## config.mk

```make
export PLATFORM = ihp-sg13g2
export DESIGN_NAME = keypad_entry_scanner
export DESIGN_NICKNAME = d
export VERILOG_FILES = /design/src/rtl/safe_pkg.sv /design/src/rtl/keypad_entry_buffer.sv /design/src/rtl/keypad_entry_scanner.sv
export SDC_FILE = /design/constraint.sdc
export NUM_CORES = 1
export LEC_CHECK = 0
export ABC_AREA = 1
export BUFFER_PORTS_ARGS = -buffer_cell sg13g2_buf_4
export CORE_MARGIN = 18
export CORE_UTILIZATION = 58
export DETAILED_ROUTE_END_ITERATION = 10
export GPL_ROUTABILITY_DRIVEN = 0
export PLACE_DENSITY = 0.87
export SETUP_SLACK_MARGIN = 0.4
export SYNTH_ARGS = -nofsm -noshare
export SYNTH_HDL_FRONTEND = slang
export SYNTH_SLANG_ARGS = --single-unit
```

## constraint.sdc

```tcl
create_clock -name clk_50mhz -period 1.5 [get_ports clk_50mhz]
set_clock_uncertainty 0.05 [all_clocks]
set_input_delay 0.3 -clock clk_50mhz [delete_from_list [all_inputs] [get_ports clk_50mhz]]
set_output_delay 0.3 -clock clk_50mhz [all_outputs]
set_load 0.01 [all_outputs]
```

## src/rtl/safe_pkg.sv

```systemverilog
// Shared key codes, scanner state encoding and entry length for the safe's keypad front end.
package safe_pkg;

    localparam int NUM_DIGITS = 4;

    localparam logic [3:0] KEY_STAR = 4'hE;
    localparam logic [3:0] KEY_HASH = 4'hF;

    typedef enum logic [1:0] {
        ST_SCAN,
        ST_DEBOUNCE,
        ST_PRESSED,
        ST_RELEASE
    } scan_state_t;

    // Physical layout: row-major, rows 0..3 top to bottom, columns 0..3 left to right.
    function automatic logic [3:0] key_decode(input logic [1:0] row, input logic [1:0] col);
        case ({row, col})
            4'h0: return 4'h1;
            4'h1: return 4'h2;
            4'h2: return 4'h3;
            4'h3: return 4'hA;
            4'h4: return 4'h4;
            4'h5: return 4'h5;
            4'h6: return 4'h6;
            4'h7: return 4'hB;
            4'h8: return 4'h7;
            4'h9: return 4'h8;
            4'hA: return 4'h9;
            4'hB: return 4'hC;
            4'hC: return KEY_STAR;
            4'hD: return 4'h0;
            4'hE: return KEY_HASH;
            default: return 4'hD;
        endcase
    endfunction

    function automatic logic [1:0] low_row_idx(input logic [3:0] rows);
        if (!rows[0]) return 2'd0;
        if (!rows[1]) return 2'd1;
        if (!rows[2]) return 2'd2;
        return 2'd3;
    endfunction

    // True when two or more rows are pulled low at once.
    function automatic logic multi_low(input logic [3:0] rows);
        logic [3:0] low;
        low = ~rows;
        return (low & (low - 4'd1)) != 4'd0;
    endfunction

endpackage

```

## src/rtl/keypad_entry_buffer.sv

```systemverilog
// Digit entry buffer: shifts in digits, '*' backspaces, '#' on a full entry raises enter_pulse.
module keypad_entry_buffer #(
    parameter int NUM_DIGITS = safe_pkg::NUM_DIGITS
) (
    input  logic                    clk_50mhz,
    input  logic                    rst,
    input  logic                    key_valid,
    input  logic [3:0]              key_code,
    input  logic                    entry_en,
    input  logic                    clear_entry,
    output logic [4*NUM_DIGITS-1:0] input_data,
    output logic [2:0]              digit_count,
    output logic                    entry_full,
    output logic                    enter_pulse
);
    import safe_pkg::*;

    localparam logic [2:0] FULL_CNT = 3'(NUM_DIGITS);

    assign entry_full = (digit_count == FULL_CNT);

    always_ff @(posedge clk_50mhz) begin
        if (rst) begin
            input_data  <= '0;
            digit_count <= '0;
            enter_pulse <= 1'b0;
        end else begin
            enter_pulse <= 1'b0;
            // A clear in the same cycle as a key drops that key entirely.
            if (clear_entry) begin
                input_data  <= '0;
                digit_count <= '0;
            end else if (key_valid && entry_en) begin
                if (key_code <= 4'd9) begin
                    if (digit_count < FULL_CNT) begin
                        input_data  <= {input_data[4*NUM_DIGITS-5:0], key_code};
                        digit_count <= digit_count + 3'd1;
                    end
                end else if (key_code == KEY_STAR) begin
                    if (digit_count != 3'd0) begin
                        input_data  <= input_data >> 4;
                        digit_count <= digit_count - 3'd1;
                    end
                end else if (key_code == KEY_HASH) begin
                    enter_pulse <= (digit_count == FULL_CNT);
                end
            end
        end
    end

endmodule

```

## src/rtl/keypad_entry_scanner.sv

```systemverilog
// 4x4 keypad scanner with per-tick debounce feeding the safe's BCD entry buffer.
// Build option: KEYPAD_MULTIKEY_REJECT_EN rejects multi-row presses instead of taking the lowest row.
module keypad_entry_scanner #(
    parameter int CLK_HZ         = 50_000_000,
    parameter int SCAN_HZ        = 1000,
    parameter int DEBOUNCE_SCANS = 20,
    parameter int NUM_DIGITS     = safe_pkg::NUM_DIGITS
) (
    input  logic                    clk_50mhz,
    input  logic                    rst,
    input  logic [3:0]              key_row,
    output logic [3:0]              key_col,
    input  logic                    entry_en,
    input  logic                    clear_entry,
    output logic                    key_valid,
    output logic [3:0]              key_code,
    output logic [4*NUM_DIGITS-1:0] input_data,
    output logic [2:0]              digit_count,
    output logic                    entry_full,
    output logic                    enter_pulse
);
    import safe_pkg::*;

    localparam int TICK_DIV = CLK_HZ / SCAN_HZ;
    localparam int TW       = (TICK_DIV > 1) ? $clog2(TICK_DIV) : 1;
    localparam int DW       = $clog2(DEBOUNCE_SCANS + 1);

    scan_state_t   state;
    logic [TW-1:0] tick_cnt;
    logic          tick;
    logic [1:0]    col_idx;
    logic [3:0]    row_s1, row_s2, row_lat;
    logic [DW-1:0] db_cnt;

    assign tick    = (tick_cnt == TW'(TICK_DIV - 1));
    assign key_col = ~(4'b0001 << col_idx);

    always_ff @(posedge clk_50mhz) begin
        if (rst) begin
            state     <= ST_SCAN;
            tick_cnt  <= '0;
            col_idx   <= 2'd0;
            row_s1    <= 4'hF;
            row_s2    <= 4'hF;
            row_lat   <= 4'hF;
            db_cnt    <= '0;
            key_valid <= 1'b0;
            key_code  <= 4'h0;
        end else begin
            // Rows are asynchronous switch contacts; two flops before use.
            row_s1    <= key_row;
            row_s2    <= row_s1;
            tick_cnt  <= tick ? '0 : tick_cnt + 1'b1;
            key_valid <= 1'b0;
            if (tick) begin
                case (state)
                    ST_SCAN: begin
                        if (row_s2 == 4'hF) begin
                            col_idx <= col_idx + 2'd1;
`ifdef KEYPAD_MULTIKEY_REJECT_EN
                        end else if (multi_low(row_s2)) begin
                            col_idx <= col_idx + 2'd1;
`endif
                        end else begin
                            row_lat <= row_s2;
                            db_cnt  <= '0;
                            state   <= ST_DEBOUNCE;
                        end
                    end
                    // A multi-row pattern can never match a single-row latch, so rejection holds here too.
                    ST_DEBOUNCE: begin
                        if (row_s2 != row_lat) begin
                            col_idx <= col_idx + 2'd1;
                            state   <= ST_SCAN;
                        end else if (db_cnt == DW'(DEBOUNCE_SCANS - 1)) begin
                            key_valid <= 1'b1;
                            key_code  <= key_decode(low_row_idx(row_lat), col_idx);
                            state     <= ST_PRESSED;
                        end else begin
                            db_cnt <= db_cnt + 1'b1;
                        end
                    end
                    ST_PRESSED: begin
                        db_cnt <= '0;
                        state  <= ST_RELEASE;
                    end
                    default: begin
                        if (row_s2 != 4'hF) begin
                            db_cnt <= '0;
                        end else if (db_cnt == DW'(DEBOUNCE_SCANS - 1)) begin
                            state <= ST_SCAN;
                        end else begin
                            db_cnt <= db_cnt + 1'b1;
                        end
                    end
                endcase
            end
        end
    end

    keypad_entry_buffer #(
        .NUM_DIGITS (NUM_DIGITS)
    ) u_buffer (
        .clk_50mhz   (clk_50mhz),
        .rst         (rst),
        .key_valid   (key_valid),
        .key_code    (key_code),
        .entry_en    (entry_en),
        .clear_entry (clear_entry),
        .input_data  (input_data),
        .digit_count (digit_count),
        .entry_full  (entry_full),
        .enter_pulse (enter_pulse)
    );

endmodule
```

## ihp-sg13g2_excerpts/config.mk

```make
# Excerpt of ihp-sg13g2/config.mk
# The design's config.mk overrides what is set with ?=.
export DONT_USE_CELLS += \
sg13g2_lgcp_1 \
sg13g2_sighold \
sg13g2_slgcp_1 \
sg13g2_dfrbp_2
export IO_PLACER_V ?= Metal2
export IO_PLACER_H ?= Metal3
export CORE_MARGIN ?= 17.5
export PLACE_DENSITY ?= 0.65
export MIN_ROUTING_LAYER    ?= Metal2
export MAX_ROUTING_LAYER    ?= Metal5
```

## ihp-sg13g2_excerpts/tech.lef

```lef
# Excerpt of ihp-sg13g2/lef/sg13g2_tech.lef
LAYER Metal2
  TYPE ROUTING ;
  DIRECTION VERTICAL ;
  PITCH 0.48 ;
  WIDTH 0.20 ;
END Metal2
LAYER Metal3
  TYPE ROUTING ;
  DIRECTION HORIZONTAL ;
  PITCH 0.42 ;
  WIDTH 0.20 ;
END Metal3
LAYER Metal4
  TYPE ROUTING ;
  DIRECTION VERTICAL ;
  PITCH 0.48 ;
  WIDTH 0.20 ;
END Metal4
LAYER Metal5
  TYPE ROUTING ;
  DIRECTION HORIZONTAL ;
  PITCH 0.42 ;
  WIDTH 0.20 ;
END Metal5
# Excerpt of ihp-sg13g2/lef/sg13g2_stdcell.lef
SITE CoreSite
  CLASS CORE ;
  SIZE 0.48 BY 3.78 ;
END CoreSite
```

## ihp-sg13g2_excerpts/setRC.tcl

```tcl
# Excerpt of ihp-sg13g2/setRC.tcl
# Resistance in kohm and capacitance in pF, per um of wire. Final timing uses extracted values instead.
set_layer_rc -layer Metal2 -resistance 2.53519E-03 -capacitance 1.69121E-04
set_layer_rc -layer Metal3 -resistance 1.54329E-03 -capacitance 1.82832E-04
set_layer_rc -layer Metal4 -resistance 6.31424E-04 -capacitance 1.66454E-04
set_layer_rc -layer Metal5 -resistance 6.84051E-04 -capacitance 8.57431E-05
set_wire_rc -signal -resistance 2.07259E-03 -capacitance 1.73072E-04
set_wire_rc -clock -resistance 2.48603E-03 -capacitance 1.44812E-04
```

## ihp-sg13g2_excerpts/cells.lib

```liberty
/* Excerpt of the cell library that the flow read, with its values unchanged. Cells: for some kinds
   of gate, the type with the most instances after synthesis of the first run. It also covers part
   of the worst setup path after synthesis of the first run. Delay tables are given for some arcs of
   that path, cut to the rows and columns near its slews and loads. Further tables are examples,
   with their first few index points only. Everything else is left out. */
/* ihp-sg13g2/lib/sg13g2_stdcell_typ_1p20V_25C.lib */
library (sg13g2_stdcell_typ_1p20V_25C) {
  delay_model : table_lookup;
  capacitive_load_unit (1,pf);
  leakage_power_unit : "1pW";
  time_unit : "1ns";
  voltage_unit : "1V";
  nom_temperature : 25;
  nom_voltage : 1.2;
  operating_conditions (sg13g2_stdcell_typ_1p20V_25C) {
    process : 1;
    temperature : 25;
    voltage : 1.2;
  }
  power_lut_template (POWER_7x7ds1) {
    variable_1 : input_transition_time;
    variable_2 : total_output_net_capacitance;
  }
  lu_table_template (TIMING_DELAY_7x7ds1) {
    variable_1 : input_net_transition;
    variable_2 : total_output_net_capacitance;
  }
  power_lut_template (passive_POWER_7x1ds1) {
    variable_1 : input_transition_time;
  }
  cell (sg13g2_a21oi_1) {
    area : 9.072;
    cell_leakage_power : 114.477;
    pin (Y) {
      direction : "output";
      function : "!((A1*A2)+B1)";
      internal_power () {
        related_pin : "B1";
        rise_power (POWER_7x7ds1) {
          index_1 ("0.0186, 0.0966");
          index_2 ("0.001, 0.0234, 0.039");
          values ( \
            "0.00220478, 0.00264468, 0.0026041", \
            "0.00214634, 0.00240001, 0.00244723" \
          );
        }
      }
    }
    pin (A1) {
      direction : "input";
      capacitance : 0.00301392;
    }
    pin (A2) {
      direction : "input";
      capacitance : 0.00304949;
    }
    pin (B1) {
      direction : "input";
      capacitance : 0.00287829;
    }
  }
  cell (sg13g2_dfrbpq_1) {
    area : 48.9888;
    cell_leakage_power : 510.516;
    pin (Q) {
      direction : "output";
      function : "IQ";
      timing () {
        related_pin : "CLK";
        timing_sense : non_unate;
        timing_type : rising_edge;
        cell_rise (TIMING_DELAY_7x7ds1) {
          index_1 ("0.0186, 0.0966, 0.174");
          index_2 ("0.001, 0.0234");
          values ( \
            "0.156312, 0.221556", \
            "0.193883, 0.259702", \
            "0.219552, 0.28525" \
          );
        }
      }
    }
    pin (CLK) {
      direction : "input";
      capacitance : 0.00276968;
      internal_power () {
        rise_power (passive_POWER_7x1ds1) {
          index_1 ("0.0186, 0.0966");
          values ( \
            "0.0110468, 0.0106605" \
          );
        }
      }
    }
    pin (D) {
      direction : "input";
      capacitance : 0.00141962;
    }
    pin (RESET_B) {
      direction : "input";
      capacitance : 0.00508666;
    }
    ff (IQ,IQN) {
      clear : "RESET_B'";
      clocked_on : "CLK";
      next_state : "D";
    }
  }
  cell (sg13g2_inv_1) {
    area : 5.4432;
    cell_leakage_power : 63.0032;
    pin (Y) {
      direction : "output";
      function : "!(A)";
    }
    pin (A) {
      direction : "input";
      capacitance : 0.00286745;
    }
  }
  cell (sg13g2_nand2_1) {
    area : 7.2576;
    cell_leakage_power : 81.2456;
    pin (Y) {
      direction : "output";
      function : "!(A*B)";
    }
    pin (A) {
      direction : "input";
      capacitance : 0.00288593;
    }
    pin (B) {
      direction : "input";
      capacitance : 0.00297812;
    }
  }
  cell (sg13g2_nand2_2) {
    area : 10.8864;
    pin (Y) {
      direction : "output";
      function : "!(A*B)";
      timing () {
        related_pin : "A";
        timing_sense : negative_unate;
        timing_type : combinational;
        cell_rise (TIMING_DELAY_7x7ds1) {
          index_1 ("0.0186, 0.0966");
          index_2 ("0.001, 0.0468");
          values ( \
            "0.0204448, 0.0866931", \
            "0.0389719, 0.129352" \
          );
        }
        cell_fall (TIMING_DELAY_7x7ds1) {
          index_1 ("0.0186, 0.0966, 0.174");
          index_2 ("0.001, 0.0468");
          values ( \
            "0.027759, 0.128487", \
            "0.0486642, 0.169885", \
            "0.0604594, 0.205843" \
          );
        }
      }
    }
    pin (A) {
      direction : "input";
      capacitance : 0.00559162;
    }
    pin (B) {
      direction : "input";
      capacitance : 0.00571313;
    }
  }
  cell (sg13g2_nand3_1) {
    area : 9.072;
    pin (Y) {
      direction : "output";
      function : "!(A*B*C)";
      timing () {
        related_pin : "A";
        timing_sense : negative_unate;
        timing_type : combinational;
        cell_fall (TIMING_DELAY_7x7ds1) {
          index_1 ("0.0186, 0.0966, 0.174");
          index_2 ("0.001, 0.0234");
          values ( \
            "0.0439296, 0.180243", \
            "0.0694206, 0.217081", \
            "0.0856332, 0.252329" \
          );
        }
      }
    }
    pin (A) {
      direction : "input";
      capacitance : 0.00287977;
    }
    pin (B) {
      direction : "input";
      capacitance : 0.00300949;
    }
    pin (C) {
      direction : "input";
      capacitance : 0.00297917;
    }
  }
  cell (sg13g2_nand4_1) {
    area : 10.8864;
    pin (Y) {
      direction : "output";
      function : "!(A*B*C*D)";
      timing () {
        related_pin : "A";
        timing_sense : negative_unate;
        timing_type : combinational;
        cell_fall (TIMING_DELAY_7x7ds1) {
          index_1 ("0.0186, 0.0966, 0.174");
          index_2 ("0.001, 0.0234");
          values ( \
            "0.0571422, 0.23621", \
            "0.0832838, 0.269501", \
            "0.101703, 0.302745" \
          );
        }
      }
    }
    pin (A) {
      direction : "input";
      capacitance : 0.00287103;
    }
    pin (B) {
      direction : "input";
      capacitance : 0.00301034;
    }
    pin (C) {
      direction : "input";
      capacitance : 0.00302907;
    }
    pin (D) {
      direction : "input";
      capacitance : 0.00299934;
    }
  }
  cell (sg13g2_nor2_1) {
    area : 7.2576;
    cell_leakage_power : 82.9235;
    pin (Y) {
      direction : "output";
      function : "!(A+B)";
    }
    pin (A) {
      direction : "input";
      capacitance : 0.00304068;
    }
    pin (B) {
      direction : "input";
      capacitance : 0.00291906;
    }
  }
  cell (sg13g2_nor2b_2) {
    area : 12.7008;
    pin (Y) {
      direction : "output";
      function : "!(A+!B_N)";
      timing () {
        related_pin : "B_N";
        timing_sense : positive_unate;
        timing_type : combinational;
        cell_rise (TIMING_DELAY_7x7ds1) {
          index_1 ("0.0186, 0.0966, 0.174");
          index_2 ("0.001, 0.0468, 0.078");
          values ( \
            "0.0785573, 0.213982, 0.30378", \
            "0.116584, 0.252127, 0.34221", \
            "0.14183, 0.278166, 0.368214" \
          );
        }
      }
    }
    pin (A) {
      direction : "input";
      capacitance : 0.00567165;
    }
    pin (B_N) {
      direction : "input";
      capacitance : 0.00268047;
    }
  }
  cell (sg13g2_nor3_2) {
    area : 16.3296;
    pin (Y) {
      direction : "output";
      function : "!(A+B+C)";
      timing () {
        related_pin : "C";
        timing_sense : negative_unate;
        timing_type : combinational;
        cell_rise (TIMING_DELAY_7x7ds1) {
          index_1 ("0.0186, 0.0966, 0.174, 0.3294");
          index_2 ("0.001, 0.0468");
          values ( \
            "0.0462979, 0.253526", \
            "0.0695274, 0.282839", \
            "0.0837911, 0.313448", \
            "0.103388, 0.372808" \
          );
        }
      }
    }
    pin (A) {
      direction : "input";
      capacitance : 0.00575969;
    }
    pin (B) {
      direction : "input";
      capacitance : 0.0057518;
    }
    pin (C) {
      direction : "input";
      capacitance : 0.00557185;
    }
  }
}
```

Yosys cells after proc, flatten, opt, wreduce, memory -nomap -nowiden
Memories as Yosys holds them, arrays and structs flattened. A register that Yosys moved wholly into a read port is not among the register bits.
Index checks and enable logic that the tools add are counted.
Cells by class
  shift-type cells: 1
  add/sub/neg operators: 5
  magnitude comparators: 2
  $mul: 0
  divide/modulo/power cells: 0
  bitwise operators: 7
  reduce and logical (&&, ||, !) cells: 17
  muxes and demuxes: 55
  eq/ne operators: 17
Operators with widths (number)
  $mux W16: 4
  $mux W2: 18
  $mux W1: 22
  $mux W5: 4
  $add A16 B1 Y16 const B: 1
  $eq A16 B16 Y1 const B: 1
  $pmux W5 S3: 1
  $eq A4 B4 Y1 const B: 3
  $mux W3: 4
  $reduce_and A4 Y1: 3
  $ne A2 B2 Y1 const B: 5
  $not A1 Y1: 6
  $pmux W2 S3: 1
  $reduce_and A3 Y1: 2
  $reduce_bool A2 Y1: 3
  $reduce_or A6 Y1: 1
  $add A5 B1 Y5 const B: 1
  $eq A5 B5 Y1 const B: 1
  $reduce_and A5 Y1: 1
  $le A4 B4 Y1 const B: 1
  $ne A4 B1 Y1 const B: 1
  $ne A4 B4 Y1: 1
  $ne A4 B4 Y1 const B: 1
  $not A4 Y4: 1
  16 further kinds: 17
Word-level totals
  ROM bits: 64
  bits in registers: 58
  memories kept: 1
  RAM bits: 0
  latch bits: 0
Memory list
  (no name shown): words 16, width 4, read ports 1, clocked after memory_dff 1, write ports 0, line safe_pkg.sv:18  | case ({row, col})

Logic depth before layout (Yosys ltp)
Gate-level depths: netlist of the first run.
  word-level depth: 27
  mapped depth: 10
  depth with buffers taken out: 10

Modules after synthesis
From an unflattened synthesis of the first run, not the netlist that was laid out.
Second synthesis, totals
  cell total of the unflattened synthesis: 410
  area total of the unflattened synthesis: 5982.0 um^2
Modules (own cells, without submodules)
  keypad_entry_scanner: seq. area each 2057.5 um^2, cells each 255, area an instance 3812.0 um^2, instances 1
  keypad_entry_buffer: seq. area each 979.8 um^2, cells each 155, area an instance 2170.0 um^2, instances 1

Worst setup path before layout of the first run
Ideal clock, no wire load.
  kind: flip-flop to flip-flop
  start: register tick_cnt[0]
  end: register tick_cnt[15]
  library setup time: 0.119 ns
  required time: 1.331 ns
  path slack: 0.169 ns
  data arrival time: 1.161 ns
  cell stages (with the launch flop): 10
  buffers on the path: 0
  clock period less this slack: 1.331 ns
  cell sequence: dfrbpq_1 > nand2_2 > nor3_2 > nand4_1 > nor3_2 > nand3_1 > nor3_2 > nand2_2 > nand2_2 > nor2b_2
Between the ends
  cells in the longest elaborated chain, start to end: 2
  elaborated cells between the ends (all ways): 3
  those cells by class: 1 x add/sub; 1 x eq/ne; 1 x reduce/logical
RTL lines
  start: declaration: line keypad_entry_scanner.sv:29  | logic [TW-1:0] tick_cnt;
  start signal: assignment: line keypad_entry_scanner.sv:53  | tick_cnt <= tick ? '0 : tick_cnt + 1'b1;
  parallel branches: the longest is 2 deep, another holds $add A16 B1 Y16
Parallel ways; which one is timed is not known.
A chain may end at the register's enable or synchronous reset.

Worst setup path after layout of the first run
  start: register tick_cnt[1]
  end: register tick_cnt[15]
Same word-level chain as after synthesis.

Cells and area after synthesis of the first run, for the excerpt's cell types
Cells by type
  dfrbpq_1: number 62, area 3037.3 um^2
  inv_1: number 51, area 277.6 um^2
  nand2_1: number 48, area 348.4 um^2
  nor2_1: number 43, area 312.1 um^2
  a21oi_1: number 40, area 362.9 um^2
  nand3_1: number 23, area 208.7 um^2
  nand2_2: number 6, area 65.3 um^2
  nand4_1: number 5, area 54.4 um^2
  nor3_2: number 4, area 65.3 um^2
  nor2b_2: number 1, area 12.7 um^2
  other types (15): number 104, area 1001.5 um^2
  total: number 387, area 5746.2 um^2

Worst setup path after synthesis of the first run, arc by arc
Ideal clock, no wire load.
Start of the path
  kind: flip-flop to flip-flop
  clock arrival at the launching flip-flop: 0.0000 ns
Arc by arc
  dfrbpq_1: pins CLK -> Q, edge in and out rise -> rise, input slew 0.0000 ns, fanout 3, output load 0.0117 pF, arc delay 0.1785 ns, arrival at the output 0.1785 ns
  nand2_2: pins A -> Y, edge in and out rise -> fall, input slew 0.0583 ns, fanout 3, output load 0.0111 pF, arc delay 0.0628 ns, arrival at the output 0.2413 ns
  nor3_2: pins C -> Y, edge in and out fall -> rise, input slew 0.0514 ns, fanout 6, output load 0.0178 pF, arc delay 0.1332 ns, arrival at the output 0.3745 ns
  nand4_1: pins A -> Y, edge in and out rise -> fall, input slew 0.1492 ns, fanout 4, output load 0.0165 pF, arc delay 0.2313 ns, arrival at the output 0.6058 ns
  nor3_2: pins C -> Y, edge in and out fall -> rise, input slew 0.2226 ns, fanout 3, output load 0.0089 pF, arc delay 0.1318 ns, arrival at the output 0.7376 ns
  nand3_1: pins A -> Y, edge in and out rise -> fall, input slew 0.1201 ns, fanout 1, output load 0.0054 pF, arc delay 0.1045 ns, arrival at the output 0.8421 ns
  nor3_2: pins C -> Y, edge in and out fall -> rise, input slew 0.0848 ns, fanout 4, output load 0.0146 pF, arc delay 0.1291 ns, arrival at the output 0.9712 ns
  nand2_2: pins A -> Y, edge in and out rise -> fall, input slew 0.1340 ns, fanout 2, output load 0.0083 pF, arc delay 0.0757 ns, arrival at the output 1.0469 ns
  nand2_2: pins A -> Y, edge in and out fall -> rise, input slew 0.0564 ns, fanout 1, output load 0.0027 pF, arc delay 0.0324 ns, arrival at the output 1.0792 ns
  nor2b_2: pins B_N -> Y, edge in and out rise -> rise, input slew 0.0235 ns, fanout 1, output load 0.0014 pF, arc delay 0.0822 ns, arrival at the output 1.1614 ns
End of the path
  data arrival time: 1.1614 ns
  required time: 1.3309 ns
  path slack: 0.1694 ns

==> results.md, run 1 <==
- Iteration count of the initial detailed-routing pass: 5
- Worst path most repeated cell: nor3_2
- Max Slew Vio Count: 0
- Num rows: 26
- Critical path cell sequence: nand2_2, nor3_2, buf_2, nand4_1, buf_2, nor3_2, nand3_1, nor3_2, nand3_1, nand2_2, nor2b_2
- Netlist cell types: 25
- Tap Cells: 0
- DP Cell Count: 496
- # IOs: 38
- CP bufs+invs: 2
- Drc violations: 0
- Final WL: 20500 microns
- Routed vias: 4217
- CTS tree: built
- Setup TNS: -0.627 ns
- Global route total overflow: 0
- Chip Width: 136 microns
- RSZ-0062 raised after global routing: yes
- Initial drt markers: 705
- Post-DP HPWL: 7990 microns
- Tcrit/Tclk final: 109%
- Top Family by Delay on Critical Path: simple AND/OR/NAND/NOR gates
- Sequential share of the synthesized area: 52.9%
- CP arrival: 1.81 ns
- Post-route minimum period: 1.63 ns
- Fin cells: 621
- # clock sinks: 62
- Die H: 136 microns
- Commonest cells after routing, fill and taps aside: buf_1 (80), tiehi (62), dfrbpq_1 (49)
- Clock buffer depth: 2
- Syn Inst Count: 387
- Outcome: finished, violations left
- Peak supply drop: 4830 uV
- Antenna Cells: 0
- Crit path max fanout: 4
- Worst-Margin Slew: 0.288 ns
- Failing checks: fanout limit, setup timing
- Cell Pwr Density: 430 nW/um^2
- Commonest non-fill, non-tap cell in the layout: buf_1
- Placed cell area: 6870 sq um
- Number of synthesized register bits: 62
- Syn Area/Cell: 14.8 sq um
- Clock transition at path regs: 0.04 ns
- Final Hold Viols: 0
- Crit path launch: tick_cnt[1]$_SDFF_PP0_
- Reg-to-reg startpoint: tick_cnt[1]$_SDFF_PP0_
- Largest net degree at the start of global routing: 17
- Critical Path RT: 1.68 ns
- Critical Path Sink Type: flip-flop
- All-Layer GR Usage: 11.8%
- Overall die area: 18400 sq um
- Clock Tree Root: buf_4
- Core region area: 9720 sq um
- Final setup violating endpoints: 12
- Synthesis Warnings: 1
- Util after Layout: 92.2%
- Post-CTS Hold Fix Bufs: 0
- Post-route ant nets: 0
- Routed len/inst: 33.0 microns
- Starting Density: 59.1%
- Htree depth: 4
- Max-fanout violation count: 1
- First-pass GRT wire length: 23600 microns
- Final Worst Setup Slack: -0.129 ns
- Design area: 8960 sq um
- Worst R2R Setup Slack: -0.13 ns
- Initial antenna violation count: 0
- Min-Delay Path Class: in -> reg
- CP peak stage delay: 0.20 ns
- Nets: 616
- Via density: 6.79
- Vias in the first global route: 3505
- Slew margin rel.: 88.5%
- Fin Hold WS: 0.0630 ns
- Inserted Clock Buffers: 17
- Share of cells above drive strength 1: 34.1%
- Later-pin clock latency in the skew report: 0.35 ns
- Area grow syn2layout: 56.0%
- Crit Path Class: reg -> reg
- Leak Pwr: 155 nW
- Hold Startpoint: key_row[2]
- Maximum clock frequency: 0.614 GHz
- Max Cap Viol: 0
- PortBufs: 37
- Cell area after synthesis: 5750 sq um
- Startpoint types: flip-flop
- Slowest CP cell: dfrbpq_1
[synthesized netlist by cell type]
library cell | n | area share [%]
o21ai_1 | 35 | 5.5
nand3_1 | 23 | 3.6
xnor2_1 | 6 | 1.5
a21o_1 | 3 | 0.66
nor3_1 | 23 | 3.6
nor2b_2 | 1 | 0.22
nor4_1 | 5 | 0.95
nor2_1 | 43 | 5.4
nor3_2 | 4 | 1.1
nor2b_1 | 2 | 0.32
xor2_1 | 3 | 0.76
nand4_1 | 5 | 0.95
buf_1 | 8 | 1.0
a22oi_1 | 1 | 0.19
buf_2 | 1 | 0.16
tiehi | 1 | 0.13
inv_1 | 51 | 4.8
a21oi_2 | 1 | 0.25
inv_2 | 3 | 0.38
nand3b_1 | 1 | 0.22
nand2_1 | 48 | 6.1
a21oi_1 | 40 | 6.3
nand2_2 | 6 | 1.1
dfrbpq_1 | 62 | 53
nand2b_1 | 11 | 1.7
[worst reg2reg max path, stage delays in order (launching register included)]
cell	delay, ns
dfrbpq_1	0.20
nand2_2	0.08
nor3_2	0.12
buf_2	0.12
nand4_1	0.12
buf_2	0.12
nor3_2	0.10
nand3_1	0.14
nor3_2	0.19
nand3_1	0.17
nand2_2	0.07
nor2b_2	0.04
[where the power goes]
group          internal (W)  switching, W
Sequential          0.00222    0.00000635
Combinational     0.0000380     0.0000800
Clock              0.000906      0.000603
Total               0.00316      0.000689
[path summary, 6_finish.rpt]
path / endpoint / depth (start not counted)
hold reg to reg: row_s2[0]$_SDFF_PP1_ / 1
setup reg to reg: tick_cnt[15]$_SDFF_PP0_ / 11
hold / removal: row_s1[2]$_SDFF_PP1_ / 2
setup / recovery: tick_cnt[15]$_SDFF_PP0_ / 11
[registers in the layout, indices dropped and copies added (netlist names), 3 cells and up]
name / cells
tick_cnt: 16
u_buffer.input_data: 16
db_cnt: 5
key_code: 4
row_lat: 4
row_s1: 4
row_s2: 4
u_buffer.digit_count: 3
[metrics by stage]
stage          total power, W  worst slack (ns)
2_1_floorplan         0.00230             0.176
3_3_place_gp          0.00232             0.130
3_5_place_dp          0.00232           0.00455
4_1_cts               0.00373             0.141
5_1_grt               0.00392            -0.173
6_report              0.00385            -0.129
[per-layer routing]
metal | vias up | track usage [%] | wire length (microns)
Metal5 | - | 0 | 84
Metal3 | 556 | 15.3 | 7130
Metal2 | 1916 | 31.9 | 9190
Metal1 | 1721 | - | -
Metal4 | 24 | 2.46 | 4080
[kinds of logic after synthesis]
family / synth area share (%)
other cells: 0.126
buf+inv: 6.38
xor+xnor: 2.27
flops: 52.9
compound gates: 12.9
simple gates: 25.4
[timing repair]
item                                    4_1_cts  5_1_grt
gates resized for setup                      80       83
setup buffers                                73       20
pin swaps                                    25       40
endpoints found under the setup margin       56       63
[layout make-up]
type,instances,area [sq um]
clock buffers,30,486
clock inverters,2,10.9
fillers,191,757
inverters,54,354
multi-input cells,261,2690
flip-flops and latches,62,3060
tie cells,62,450
repair buffers,150,1910
Power figures use the tool's default switching activity.
==> inputs of run 2 (changes only) <==
- SYNTH_HIERARCHICAL: default -> 1
==> results.md, run 2 <==
- Max Slew Vio Count: 0 (unchanged)
- Core region area: 9950 sq um (was 9720 sq um)
- Reg-to-reg startpoint: tick_cnt[2]$_SDFF_PP0_ (was tick_cnt[1]$_SDFF_PP0_)
- Largest net degree at the start of global routing: 17 (unchanged)
- All-Layer GR Usage: 8.79% (was 11.8%)
- Num rows: 26 (unchanged)
- Crit path launch: tick_cnt[2]$_SDFF_PP0_ (was tick_cnt[1]$_SDFF_PP0_)
- Regs by FF count: tick_cnt: 16 flops, u_buffer/input_data: 16 flops, db_cnt: 5 flops (was tick_cnt: 16 flops, u_buffer.input_data: 16 flops, db_cnt: 5 flops)
- Critical Path Sink Type: flip-flop (unchanged)
- Failing checks: fanout limit (was fanout limit, setup timing)
- RSZ-0062 raised after global routing: yes (unchanged)
- Synthesis Warnings: 4 (was 1)
- Routed len/inst: 24.9 microns (was 33.0 microns)
- Startpoint types: flip-flop (unchanged)
- Syn Inst Count: 410 (was 387)
- Post-CTS Hold Fix Bufs: 0 (unchanged)
- Htree depth: 4 (unchanged)
- Chip Width: 138 microns (was 136 microns)
- Syn Area/Cell: 14.6 sq um (was 14.8 sq um)
- Commonest cells after routing, fill and taps aside: buf_1 (84), tiehi (62), nand2_1 (44), dfrbpq_1 (44), nor2_2 (40) (was buf_1 (80), tiehi (62), dfrbpq_1 (49))
- Max-fanout violation count: 1 (unchanged)
- CP peak stage delay: 0.20 ns (about the same)
- Share of cells above drive strength 1: 33.1% (was 34.1%)
- Initial drt markers: 562 (was 705)
- Iteration count of the initial detailed-routing pass: 4 (was 5)
- Ys flop type: dfrbpq_1 (unchanged)
- Post-synthesis mux area share: 0% (unchanged)
- Nets: 627 (was 616)
- Fin Hold WS: 0.0731 ns (was 0.0630 ns)
- Clock Tree Root: buf_4 (unchanged)
- Drc violations: 0 (unchanged)
- Area grow syn2layout: 46.9% (was 56.0%)
- Sequential share of the synthesized area: 50.8% (was 52.9%)
- CP bufs+invs: 5 (was 2)
- Routed vias: 3854 (was 4217)
- Final Hold Viols: 0 (unchanged)
- Crit path max fanout: 5 (was 4)
- Critical path cell sequence: inv_2, nor3_2, buf_1, buf_2, nand3_1, buf_4, nor3_2, inv_2, nor2_2, nand3_1, nand2_1 (was nand2_2, nor3_2, buf_2, nand4_1, buf_2, nor3_2, nand3_1, nor3_2, nand3_1, nand2_2, nor2b_2)
- # clock sinks: 62 (unchanged)
- Max Cap Viol: 0 (unchanged)
- Leading area contributor after synthesis: dfrbpq_1 (unchanged)
- Post-route minimum period: 1.44 ns (was 1.63 ns)
- Placed cell area: 7080 sq um (was 6870 sq um)
- Peak supply drop: 3890 uV (was 4830 uV)
- Via density: 6.10 (was 6.79)
- # IOs: 38 (unchanged)
- Maximum clock frequency: 0.695 GHz (was 0.614 GHz)
- Synth area leaders: dfrbpq_1 (51%), nand2_1 (7.5%), nor2_1 (6.1%) (was dfrbpq_1 (53%), a21oi_1 (6.3%), nand2_1 (6.1%))
- Post-synthesis xor/xnor area fraction: 1.94% (was 2.27%)
- Min-Delay Path Class: in -> reg (unchanged)
- CTS tree: built (unchanged)
- Vias in the first global route: 3102 (was 3505)
- Antenna Cells: 0 (unchanged)
- Largest family of logic cells by synthesized area: simple AND/OR/NAND/NOR gates (unchanged)
- PortBufs: 37 (unchanged)
- Inserted Clock Buffers: 17 (unchanged)
- Global route total overflow: 0 (unchanged)
- Worst-Margin Slew: 0.242 ns (was 0.288 ns)
- First-pass GRT wire length: 19200 microns (was 23600 microns)
- Starting Density: 60.1% (was 59.1%)
- Slew margin rel.: 90.3% (was 88.5%)
- Top Family by Delay on Critical Path: simple AND/OR/NAND/NOR gates (unchanged)
- Clock transition at path regs: 0.03 ns (was 0.04 ns)
- Netlist cell types: 30 (was 25)
- Commonest non-fill, non-tap cell in the layout: buf_1 (unchanged)
- Commonest cells in the netlist: dfrbpq_1 (62), nand2_1 (62), nor2_1 (50) (was dfrbpq_1 (62), inv_1 (51), nand2_1 (48))
- Overall Power: 0.00377 W (was 0.00385 W)
- Final WL: 15800 microns (was 20500 microns)
- Util after Layout: 88.3% (was 92.2%)
- Leak Pwr: 158 nW (was 155 nW)
- Later-pin clock latency in the skew report: 0.34 ns (was 0.35 ns)
- # fillers: 281 (was 191)
- Outcome: finished, violations left (unchanged)
- Cell area after synthesis: 5980 sq um (was 5750 sq um)
- Post-synth top area share: 50.8% (was 52.9%)
- Compound-Gate Fraction of Synth Area: 6.31% (was 12.9%)
- Clock buffer depth: 2 (unchanged)
- Post-route ant nets: 0 (unchanged)
- Post-synthesis simple-gate area fraction: 34.9% (was 25.4%)
- Die H: 138 microns (was 136 microns)
- Final setup violating endpoints: 0 (was 12)
- Tcrit/Tclk final: 96.0% (was 109%)
- Hold Startpoint: key_row[2] (unchanged)
- Overall die area: 18900 sq um (was 18400 sq um)
- Cell Pwr Density: 429 nW/um^2 (was 430 nW/um^2)
- Crit Path Class: reg -> reg (unchanged)
- Design area: 8790 sq um (was 8960 sq um)
- Critical Path RT: 1.66 ns (was 1.68 ns)
- Post-DP HPWL: 8240 microns (was 7990 microns)
- Initial antenna violation count: 0 (unchanged)
- Number of synthesized register bits: 62 (unchanged)
- CP arrival: 1.60 ns (was 1.81 ns)
- Slowest CP cell: dfrbpq_1 (unchanged)
- Tap Cells: 0 (unchanged)
run 2: cell types whose count changed in the layout (fill, tap and decap cells not counted), sizes merged, moves of 4 or more:
cell	delta
buf	-11
nor2	+28
nor3	+4
a21oi	-13
inv	-6
nor2b	+10
nand2	+13
o21ai	-26
nand3	+16
run 2: final cells by class:
cell class / count / area (sq um) / share of cell area, %
inverters: 48 / 314 / 3.57
tie cells: 62 / 450 / 5.12
clock buffers: 30 / 486 / 5.53
flip-flops and latches: 62 / 3070 / 34.9
clock inverters: 2 / 10.9 / 0.124
repair buffers: 139 / 1610 / 18.3
multi-input cells: 289 / 2850 / 32.4
run 2: path summary, 6_finish.rpt:
path / endpoint / slack (ns) / depth (start not counted)
worst max register to register: key_code[3]$_SDFFE_PP0P_ / 0.06 / 11
worst min register to register: row_s2[2]$_SDFF_PP1_ / 0.22 / 1
worst min-delay path: row_s1[2]$_SDFF_PP1_ / 0.07 / 2
worst max-delay path: key_code[3]$_SDFFE_PP0P_ / 0.06 / 11
run 2: per-layer routing:
layer	global-route usage, %	wire length (microns)	part of all wire, %	vias to the layer above
Metal5	0	36	0.23	-
Metal4	0.391	2040	13	6
Metal3	11.6	5470	35	337
Metal2	25.0	8210	52	1762
Metal1	-	-	-	1749
run 2: repair_timing:
item	in CTS	in global routing
setup buffers	37	48
pin swaps	14	36
setup endpoints to repair	58	62
resized for setup	42	79
run 2: stage by stage:
stage	worst slack [ns]	setup TNS (ns)	std cells
detailed placement	0.0376	0	515
floorplan	0.159	0	470
global route	-0.0230	-0.0230	632
finish	0.0604	0	632
CTS	0.139	0	584
global placement	0.117	0	515
run 2: power breakdown:
| group | total [W] | switching (W) | internal [W] |
|---|---|---|---|
| Sequential | 0.00223 | 0.00000511 | 0.00222 |
| Combinational | 0.000120 | 0.0000758 | 0.0000441 |
| Clock | 0.00142 | 0.000519 | 0.000905 |
| Total | 0.00377 | 0.000600 | 0.00317 |
run 2: kinds of logic after synthesis:
| family | count (synthesis) |
|---|---|
| and+or+nand+nor | 241 |
| DFF | 62 |
| buffers and inverters | 57 |
| AOI/OAI and AO/OA | 40 |
| xor gates and xnor gates | 8 |
| other | 2 |
==> inputs of run 3 (changes only) <==
- CORE_ASPECT_RATIO: default -> 1.5
==> results.md, run 3 (synthesis results as in run 2) <==
- Outcome: finished, violations left (unchanged)
- Failing checks: fanout limit, setup timing (was fanout limit)
- Via density: 6.77 (was 6.10)
- Pre-CTS WS: 0.0440 ns (was 0.0376 ns)
- Max Cap Viol: 0 (unchanged)
- Final setup violating endpoints: 21 (was 0)
- Nets: 662 (was 627)
- Commonest cells after routing, fill and taps aside: buf_1 (106), tiehi (62), nor2_2 (46), dfrbpq_1 (46), buf_8 (45) (was buf_1 (84), tiehi (62), nand2_1 (44), dfrbpq_1 (44), nor2_2 (40))
- Antenna Cells: 0 (unchanged)
- Maximum clock frequency: 0.624 GHz (was 0.695 GHz)
- First-pass GRT wire length: 21100 microns (was 19200 microns)
- Peak supply drop: 5470 uV (was 3890 uV)
- Die H: 160 microns (was 138 microns)
- Critical Path Sink Type: flip-flop (unchanged)
- All-Layer GR Usage: 10.1% (was 8.79%)
- Startpoint types: flip-flop (unchanged)
- Top Family by Delay on Critical Path: buffers and inverters (was simple AND/OR/NAND/NOR gates)
- Post-route ant nets: 0 (unchanged)
- Design area: 9470 sq um (was 8790 sq um)
- Commonest non-fill, non-tap cell in the layout: buf_1 (unchanged)
- Sequential fraction of design power: 57.7% (was 59.0%)
- Final Worst Setup Slack: -0.103 ns (was 0.0604 ns)
- Slowest CP cell: dfrbpq_1 (unchanged)
- Cell Pwr Density: 408 nW/um^2 (was 429 nW/um^2)
- Area grow syn2layout: 58.3% (was 46.9%)
- # clock sinks: 62 (unchanged)
- Internal: 0.00318 W (was 0.00317 W)
- Num rows: 32 (was 26)
- Leak Pwr: 143 nW (was 158 nW)
- Core region area: 9990 sq um (was 9950 sq um)
- Slew margin rel.: 90.5% (was 90.3%)
- Placed cell area: 7080 sq um (unchanged)
- Final Hold Viols: 0 (unchanged)
- Max Slew Vio Count: 0 (unchanged)
- Final WL: 22000 microns (was 15800 microns)
- Post-DP HPWL: 8390 microns (was 8240 microns)
- Max-fanout violation count: 1 (unchanged)
- Min-Delay Path Class: in -> reg (unchanged)
- Iteration count of the initial detailed-routing pass: 5 (was 4)
- Htree depth: 4 (unchanged)
- Sw Pwr: 0.000679 W (was 0.000600 W)
- Initial antenna violation count: 0 (unchanged)
- Routed len/inst: 33.0 microns (was 24.9 microns)
- Metal2 Track Usage GR: 30.2% (was 25.0%)
- Largest net degree at the start of global routing: 17 (unchanged)
- CP bufs+invs: 7 (was 5)
- Inserted Clock Buffers: 17 (unchanged)
- Routed vias: 4516 (was 3854)
- Regs by FF count: tick_cnt: 16 flops, u_buffer/input_data: 16 flops, db_cnt: 5 flops (unchanged)
- Drc violations: 0 (unchanged)
- Initial drt markers: 550 (was 562)
- Clock transition at path regs: 0.04 ns (was 0.03 ns)
- Clock buffer depth: 2 (unchanged)
- Crit path max fanout: 4 (was 5)
- Logic gate share of total power: 4.0% (was 3.2%)
- Crit Path Class: reg -> reg (unchanged)
- RSZ-0062 raised after global routing: yes (unchanged)
- Net Sw Frac: 17.6% (was 15.9%)
- Worst-Margin Slew: 0.237 ns (was 0.242 ns)
- Post-route minimum period: 1.60 ns (was 1.44 ns)
- Tap Cells: 0 (unchanged)
- CTS tree: built (unchanged)
- Worst path most repeated cell: nor2_2
- Vias in the first global route: 3277 (was 3102)
- Overall die area: 19100 sq um (was 18900 sq um)
- Metal4 Usage GRT: 0.756% (was 0.391%)
- Starting Density: 59.9% (was 60.1%)
- CP arrival: 1.76 ns (was 1.60 ns)
- Global route total overflow: 0 (unchanged)
- # IOs: 38 (unchanged)
- Critical Path RT: 1.66 ns (about the same)
- Chip Width: 119 microns (was 138 microns)
- Clock Tree Root: buf_4 (unchanged)
- Tcrit/Tclk final: 107% (was 96.0%)
- Later-pin clock latency in the skew report: 0.34 ns (about the same)
- Clock power share: 38.4% (was 37.8%)
- Share of cells above drive strength 1: 38.7% (was 33.1%)
- PortBufs: 37 (unchanged)
- Critical path cell sequence: inv_1, nor3_2, buf_1, buf_2, buf_8, nand3_1, buf_4, nor2_2, buf_1, inv_2, nor2_2, nor2_2, nor3_2 (was inv_2, nor3_2, buf_1, buf_2, nand3_1, buf_4, nor3_2, inv_2, nor2_2, nand3_1, nand2_1)
- Most Crowded Layer GR: Metal2 (unchanged)
- CP peak stage delay: 0.21 ns (was 0.20 ns)
- Metal3 usage: 11.6% (about the same)
[run 3: changes by cell type in the layout (fill, tap and decap cells not counted), sizes merged]
cell | previous run | this run
buf | 169 | 204
[run 3: power by group through the flow]
stage | sequential, W | clock (W) | combinational [W]
global route | 0.00222 | 0.00156 | 0.000165
detailed placement | 0.00224 | 0 | 0.0000817
global placement | 0.00224 | 0 | 0.0000792
finish | 0.00223 | 0.00148 | 0.000153
CTS | 0.00222 | 0.00143 | 0.000103
floorplan | 0.00224 | 0 | 0.0000575
[run 3: cell type report]
| cell class | instances | area [sq um] |
|---|---|---|
| sequential | 62 | 3070 |
| multi-input combinational | 289 | 3040 |
| timing repair buffer | 174 | 2100 |
| fill | 181 | 519 |
| clock buffer | 30 | 486 |
| tie | 62 | 450 |
| inverter | 48 | 321 |
| clock inverter | 2 | 10.9 |
[run 3: through the flow]
step | instances | setup TNS (ns) | power (W) | hold WS, ns | util, %
5_1_grt | 667 | -3.12 | 0.00395 | 0.0491 | 94.8
3_3_place_gp | 517 | 0 | 0.00232 | 0.205 | 70.9
2_1_floorplan | 470 | 0 | 0.00230 | 0.197 | -
3_5_place_dp | 517 | 0 | 0.00233 | 0.210 | 70.9
4_1_cts | 608 | 0 | 0.00375 | 0.0582 | 83.0
6_report | 667 | -0.850 | 0.00386 | 0.0715 | 94.8
[run 3: timing repair]
action | 4_1_cts | 5_1_grt
hold buffers | 0 | 0
endpoints found under the setup margin | 57 | 62
setup buffers | 59 | 59
gates resized for setup | 67 | 123
pin swaps | 21 | 50
[run 3: path summary, 6_finish.rpt]
kind,startpoint,to,slack (ns),cells after the start
max,tick_cnt[3]$_SDFF_PP0_,db_cnt[1]$_SDFFE_PP0P_,-0.10,13
min,key_row[1],row_s1[1]$_SDFF_PP1_,0.07,2
max reg2reg,tick_cnt[3]$_SDFF_PP0_,db_cnt[1]$_SDFFE_PP0P_,-0.10,13
min reg2reg,row_s1[3]$_SDFF_PP1_,row_s2[3]$_SDFF_PP1_,0.23,1
[run 3: layer usage]
layer   part of all wire, %  wire length, microns
Metal5                 0.16                    35
Metal4                   21                  4670
Metal3                   32                  7090
Metal2                   46                 10200
